## config.mk

```make
export PLATFORM = ihp-sg13g2
export DESIGN_NAME = multi_wave_gen
export DESIGN_NICKNAME = d
export VERILOG_FILES = /design/src/rtl/multi_wave_gen.sv
export SDC_FILE = /design/constraint.sdc
export NUM_CORES = 1
export LEC_CHECK = 0
export ABC_CLOCK_PERIOD_IN_PS = 1200
export BUFFER_PORTS_ARGS = -buffer_cell sg13g2_buf_4
export CAP_MARGIN = 30
export CORE_ASPECT_RATIO = 0.5
export CORE_MARGIN = 20
export CORE_UTILIZATION = 31
export CTS_BUF_LIST = sg13g2_buf_8
export CTS_CLUSTER_SIZE = 5
export DETAILED_ROUTE_END_ITERATION = 8
export GPL_ROUTABILITY_DRIVEN = 0
export MAX_ROUTING_LAYER = Metal4
export PLACE_DENSITY = 0.55
export SLEW_MARGIN = 20
export SYNTH_ARGS = -nofsm -noshare
export SYNTH_HDL_FRONTEND = slang
export SYNTH_SLANG_ARGS = --single-unit
```

## constraint.sdc

```tcl
create_clock -name clk_i -period 1.2 [get_ports clk_i]
set_input_delay 0 -clock clk_i [delete_from_list [all_inputs] [get_ports clk_i]]
set_output_delay 0 -clock clk_i [all_outputs]
set_load 0.005 [all_outputs]
```

## src/rtl/multi_wave_gen.sv

```systemverilog
// multi_wave_gen
//   Multi-mode periodic waveform generator driven by one phase accumulator.
//   Produces one registered sample per enabled clock in one of four shapes:
//   sawtooth, triangle, square (programmable duty) or rhomboid.
//   Mode and duty are held in shadow registers. These registers only reload
//   while idle, on a synchronous clear, or on a phase wrap. A period in
//   progress therefore never changes shape partway through.
//
// Ports
//   clk_i         rising-edge clock
//   rst_ni        asynchronous reset, active-low
//   en_i          advance phase and emit one sample
//   sync_clr_i    synchronous phase clear, takes priority over en_i
//   mode_i        requested mode: 0 SAW, 1 TRI, 2 SQUARE, 3 RHOMB
//   step_i        phase increment per enabled cycle
//   duty_i        SQUARE threshold, output high while phase < duty
//   wave_o        registered sample
//   wave_valid_o  wave_o holds a new sample this cycle
//   wrap_o        phase wrapped on the previous edge
module multi_wave_gen #(
  parameter int WIDTH = 8
) (
  input  logic             clk_i,
  input  logic             rst_ni,
  input  logic             en_i,
  input  logic             sync_clr_i,
  input  logic [1:0]       mode_i,
  input  logic [WIDTH-1:0] step_i,
  input  logic [WIDTH-1:0] duty_i,
  output logic [WIDTH-1:0] wave_o,
  output logic             wave_valid_o,
  output logic             wrap_o
);

  typedef enum logic [1:0] {
    MODE_SAW    = 2'd0,
    MODE_TRI    = 2'd1,
    MODE_SQUARE = 2'd2,
    MODE_RHOMB  = 2'd3
  } mode_e;

  localparam logic [WIDTH-1:0] HALF    = {1'b1, {(WIDTH-1){1'b0}}};
  localparam logic [WIDTH-1:0] HALF_M1 = {1'b0, {(WIDTH-1){1'b1}}};
  localparam logic [WIDTH-1:0] MAX     = {WIDTH{1'b1}};

  logic [WIDTH-1:0] phase_q, phase_d;
  logic [WIDTH-1:0] wave_q, wave_d;
  logic [WIDTH-1:0] duty_q, duty_d;
  mode_e            mode_q, mode_d;
  logic             valid_q, valid_d;
  logic             wrap_q, wrap_d;

  logic [WIDTH:0]   sum;
  logic [WIDTH-1:0] tri_t;
  logic [WIDTH-1:0] sample;
  logic             load;

  // The extra bit of the sum is the wrap carry.
  assign sum   = {1'b0, phase_q} + {1'b0, step_i};
  assign tri_t = {phase_q[WIDTH-2:0], 1'b0};

  always_comb begin
    sample = phase_q;
    case (mode_q)
      MODE_SAW:    sample = phase_q;
      MODE_TRI:    sample = phase_q[WIDTH-1] ? ~tri_t : tri_t;
      MODE_SQUARE: sample = (phase_q < duty_q) ? MAX : '0;
      MODE_RHOMB: begin
        // Odd and even phases are mirrored about the centre line.
        // This interleaves two opposite ramps.
        if (!phase_q[WIDTH-1])
          sample = phase_q[0] ? (HALF_M1 + phase_q) : (HALF_M1 - phase_q);
        else
          sample = phase_q[0] ? (MAX - (phase_q - HALF_M1)) : (phase_q - HALF_M1);
      end
      default:     sample = phase_q;
    endcase
  end

  always_comb begin
    phase_d = phase_q;
    wave_d  = wave_q;
    mode_d  = mode_q;
    duty_d  = duty_q;
    valid_d = 1'b0;
    wrap_d  = 1'b0;
    load    = 1'b0;
    if (sync_clr_i) begin
      phase_d = '0;
      load    = 1'b1;
    end else if (en_i) begin
      wave_d  = sample;
      phase_d = sum[WIDTH-1:0];
      valid_d = 1'b1;
      wrap_d  = sum[WIDTH];
      // A new period picks up the new settings on the same edge as the new phase.
      load    = sum[WIDTH];
    end else begin
      load    = 1'b1;
    end
    if (load) begin
      mode_d = mode_e'(mode_i);
      duty_d = duty_i;
    end
  end

  always_ff @(posedge clk_i or negedge rst_ni) begin
    if (!rst_ni) begin
      phase_q <= '0;
      wave_q  <= '0;
      mode_q  <= MODE_SAW;
      duty_q  <= HALF;
      valid_q <= 1'b0;
      wrap_q  <= 1'b0;
    end else begin
      phase_q <= phase_d;
      wave_q  <= wave_d;
      mode_q  <= mode_d;
      duty_q  <= duty_d;
      valid_q <= valid_d;
      wrap_q  <= wrap_d;
    end
  end

  assign wave_o       = wave_q;
  assign wave_valid_o = valid_q;
  assign wrap_o       = wrap_q;

endmodule

```

==> out/qor.log <==
[setup_path] category of the most critical setup path reg2reg
[timing] final setup skew 4.34 ps
[setup_path] capturing element type of the critical path register
[grt] global-route wire length before repair 12,400 um
[setup_path] Worst R2R End mode_q[1]
[timing] worst slew margin relative to its limit 90.8%
[route] routed wl Metal4 239 um
[grt] gr ovfl total 0
[route] via/cell ratio 5.86
[job] total of max-cap violations 0
[placement] dpl hpwl 6180 um
[min_path] Worst Hold Endpoint phase_q[0]
[cts] Clk Tree Root Cell buf_8
[setup_path] required arrival time at the worst endpoint 1230 ps
[cts] clock tree from TritonCTS built
[setup_path] R2R setup slack -200 ps
[route] Routed Metal2 length 4000 um
[power] leakage power total 416 nW
[power] Power Dens Cells 593 nW/um^2
[grt] maximum number of pins on one net before global-route repair 9
[cts] clock insertion delay at the later pin of the skew report 150 ps
[yosys] cells after synthesis 245
[setup_path] r2r worst-path depth 8
[timing] Min Clock Period, post-route 1400 ps
[final_layout] fraction of layout instances using a drive strength above 1 18.7%
[grt] total global routing track utilization 6.60%
[floorplanning] height of the die 116 um
[route] highest signal layer in the routed design Metal4
[final_layout] nets@finish 361
[route] count of TritonRoute iterations in the first routing pass 4
[yosys] number of library cell types mapped by synthesis 29
[floorplanning] horizontal die dimension 192 um
[floorplanning] well tap count 0
[yosys] Avg Synthesized Cell Area 14.6 sq um
[yosys] post-synth top area share 38.5%
[yosys] leading cell type by number of instances after synthesis nor2_1
[timing] transition time at the pin with the least slew margin 230 ps
[yosys] synth cell count leaders nor2_1, o21ai_1, dfrbpq_1, nand2_1, mux2_1
[floorplanning] Boundary Pins 32
[setup_path] startpoint of the most critical register-to-register path phase_q[1]
[yosys] number of warnings reported in the yosys synthesis log 1
[route] Detail Route Antenna Nets 0
[route] Metal3 Wirelength 3690 um
[cts] Post-CTS Hold Fix Bufs 0
[final_layout] area growth from synthesis to final layout 29.0%
[run_status] outcome finished with violations
[route] post-detailed-route DRC marker count 0
[yosys] sequential share of the synthesized area 38.5%
[timing] number of max-slew violations in the final report 0
[power] Total Power Consumption 0.00273 W
[final_layout] total non-filler cell area in the finished layout 4600 sq um
[timing] Worst Hold Slack 18.1 ps
[route] DR WL/cell 23.5 um
[yosys] largest cells by area after synthesis dfrbpq_1, o21ai_1, mux2_1
[cts] buffers from clock root to sink, at most 2
[setup_path] crit path max fanout 8
[yosys] Synth Register Bits 28
[timing] final setup TNS -2580 ps
[yosys] flip-flop cell with the highest count after synthesis dfrbpq_1
[yosys] post-synthesis instance area 3570 sq um
[placement] Post-Place Cell Area 4320 sq um
[route] Detailed Route Iter0 Violations 127
[route] Post-Route WL 7930 um
[grt] number of global-route vias before repair 1,975
[timing] Final setup viols 23
[cts] clock slew at the register clock pins of the worst setup and hold paths 30 ps
[power] VDD IR max 0.00866 V
[cts] Inserted Clock Buffers 5
[cts] maximum level of the CTS H-tree 2
[grt] initial antenna violation count 0
[min_path] hold path cells 2
[floorplanning] die area 22,200 sq um
[placement] count of port buffers added during placement 31
[run_status] violations in the final reports negative setup slack
[min_path] min-delay worst type in2reg
[timing] max-fanout violation count 0
[floorplanning] Initial Utilization 32.8%
[yosys] post-synth net total 267
[setup_path] Critical Path Start Type register
[timing] setup repair after global routing missed its margin yes
[route] via count of the routed design 1,975
[floorplanning] standard-cell row count 19
[floorplanning] Core Box Area 10,900 sq um
[final_layout] share of the core filled with cells 42.3%
[final_layout] antenna fix cells 0
[yosys] area leader, netlist dfrbpq_1
[timing] Period Utilization, post-route 117%
[min_path] worst hold start sync_clr_i
[timing] maximum operating frequency 715 MHz
[timing] minimum setup slack in the final design -199 ps
[cts] CTS Sinks 28
[timing] Final Hold Fails 0
[setup_path] data arrival time of the worst path 1430 ps
[worst max-delay path, cell delays in order, from the launching register on]
cell	delay, ps
dfrbpq_2	190
or2_1	120
a221oi_1	200
o21ai_1	140
nand3_1	130
a21oi_2	90
nor3_2	140
buf_8	120
mux2_1	150
[area by class of cell]
cell class	count	area [sq um]
Sequential cell	28	1380
Timing Repair Buffer	102	1050
Clock buffer	5	118
Fill cell	690	6260
Multi-Input combinational cell	188	1980
Inverter	14	78.0
[worst max path at each step]
| stage | start | endpoint | slack (ps) | cells after the start |
|---|---|---|---|---|
| 2_1_floorplan | phase_q[0] | mode_q[1] | -50 | 9 |
| 3_3_place_gp | phase_q[1] | phase_q[6] | -120 | 8 |
| 3_5_place_dp | phase_q[1] | phase_q[6] | -170 | 8 |
| 4_1_cts | phase_q[1] | mode_q[1] | -130 | 8 |
| 5_1_grt | phase_q[1] | mode_q[1] | -290 | 8 |
| 6_report | phase_q[1] | mode_q[1] | -200 | 8 |
[sequential cells by signal (all words and copies together), names as in the netlist]
name          cells
phase_q           8
mode_q            2
wave_o            8
wrap_o            1
duty_q            8
wave_valid_o      1
[cells in the final DEF, fill, tap and decap left out]
| master | instances |
|---|---|
| nand2b_1 | 10 |
| xor2_1 | 2 |
| buf_2 | 9 |
| nor3_2 | 1 |
| buf_4 | 33 |
| a22oi_1 | 6 |
| or3_1 | 1 |
| buf_1 | 57 |
| a21o_1 | 4 |
| and3_1 | 3 |
| o21ai_1 | 32 |
| nor3_1 | 4 |
| nor4_1 | 2 |
| dfrbpq_2 | 3 |
| nand2_2 | 2 |
| mux2_1 | 15 |
| nor2b_2 | 1 |
| and2_2 | 1 |
| a221oi_1 | 11 |
| inv_1 | 13 |
| nand2_1 | 15 |
| a21oi_1 | 2 |
| or2_1 | 5 |
| nand3_1 | 8 |
| nor2_1 | 34 |
| and2_1 | 6 |
| nand3b_1 | 4 |
| nor2_2 | 2 |
| inv_2 | 1 |
| nor2b_1 | 2 |
| buf_8 | 8 |
| nand4_1 | 1 |
| a21oi_2 | 2 |
| xnor2_1 | 12 |
| dfrbpq_1 | 25 |
[where the power goes]
part / total (W) / internal [W] / switching, W
clock network: 0.000532 / 0.000308 / 0.000223
registers: 0.00148 / 0.00141 / 0.0000655
logic: 0.000720 / 0.000377 / 0.000343
[through the flow]
step | std cells | setup WS [ps]
2_1_floorplan | 245 | -52.3
3_3_place_gp | 321 | -122
3_5_place_dp | 321 | -175
4_1_cts | 331 | -135
5_1_grt | 337 | -294
6_report | 337 | -199
[kinds of logic after synthesis]
| kind of cell | synth area share [%] |
|---|---|
| AOI/OAI and AO/OA | 16.9 |
| xor gates and xnor gates | 5.70 |
| buffers and inverters | 6.82 |
| DFF | 38.5 |
| muxes | 7.63 |
| and+or+nand+nor | 24.5 |
[layer usage]
| layer | vias to the layer above | global-route usage [%] |
|---|---|---|
| Metal5 | - | - |
| Metal4 | 0 | 0.0200 |
| Metal3 | 57 | 7.99 |
| Metal1 | 1054 | - |
| Metal2 | 864 | 11.4 |
[what timing repair did]
item                       4_1_cts  5_1_grt
setup buffers                    5        6
resized for setup                5       15
setup endpoints to repair       22       23
pin swaps                        9       18
hold endpoints to repair         0        0
No activity file was read; power rests on OpenSTA's default activity.
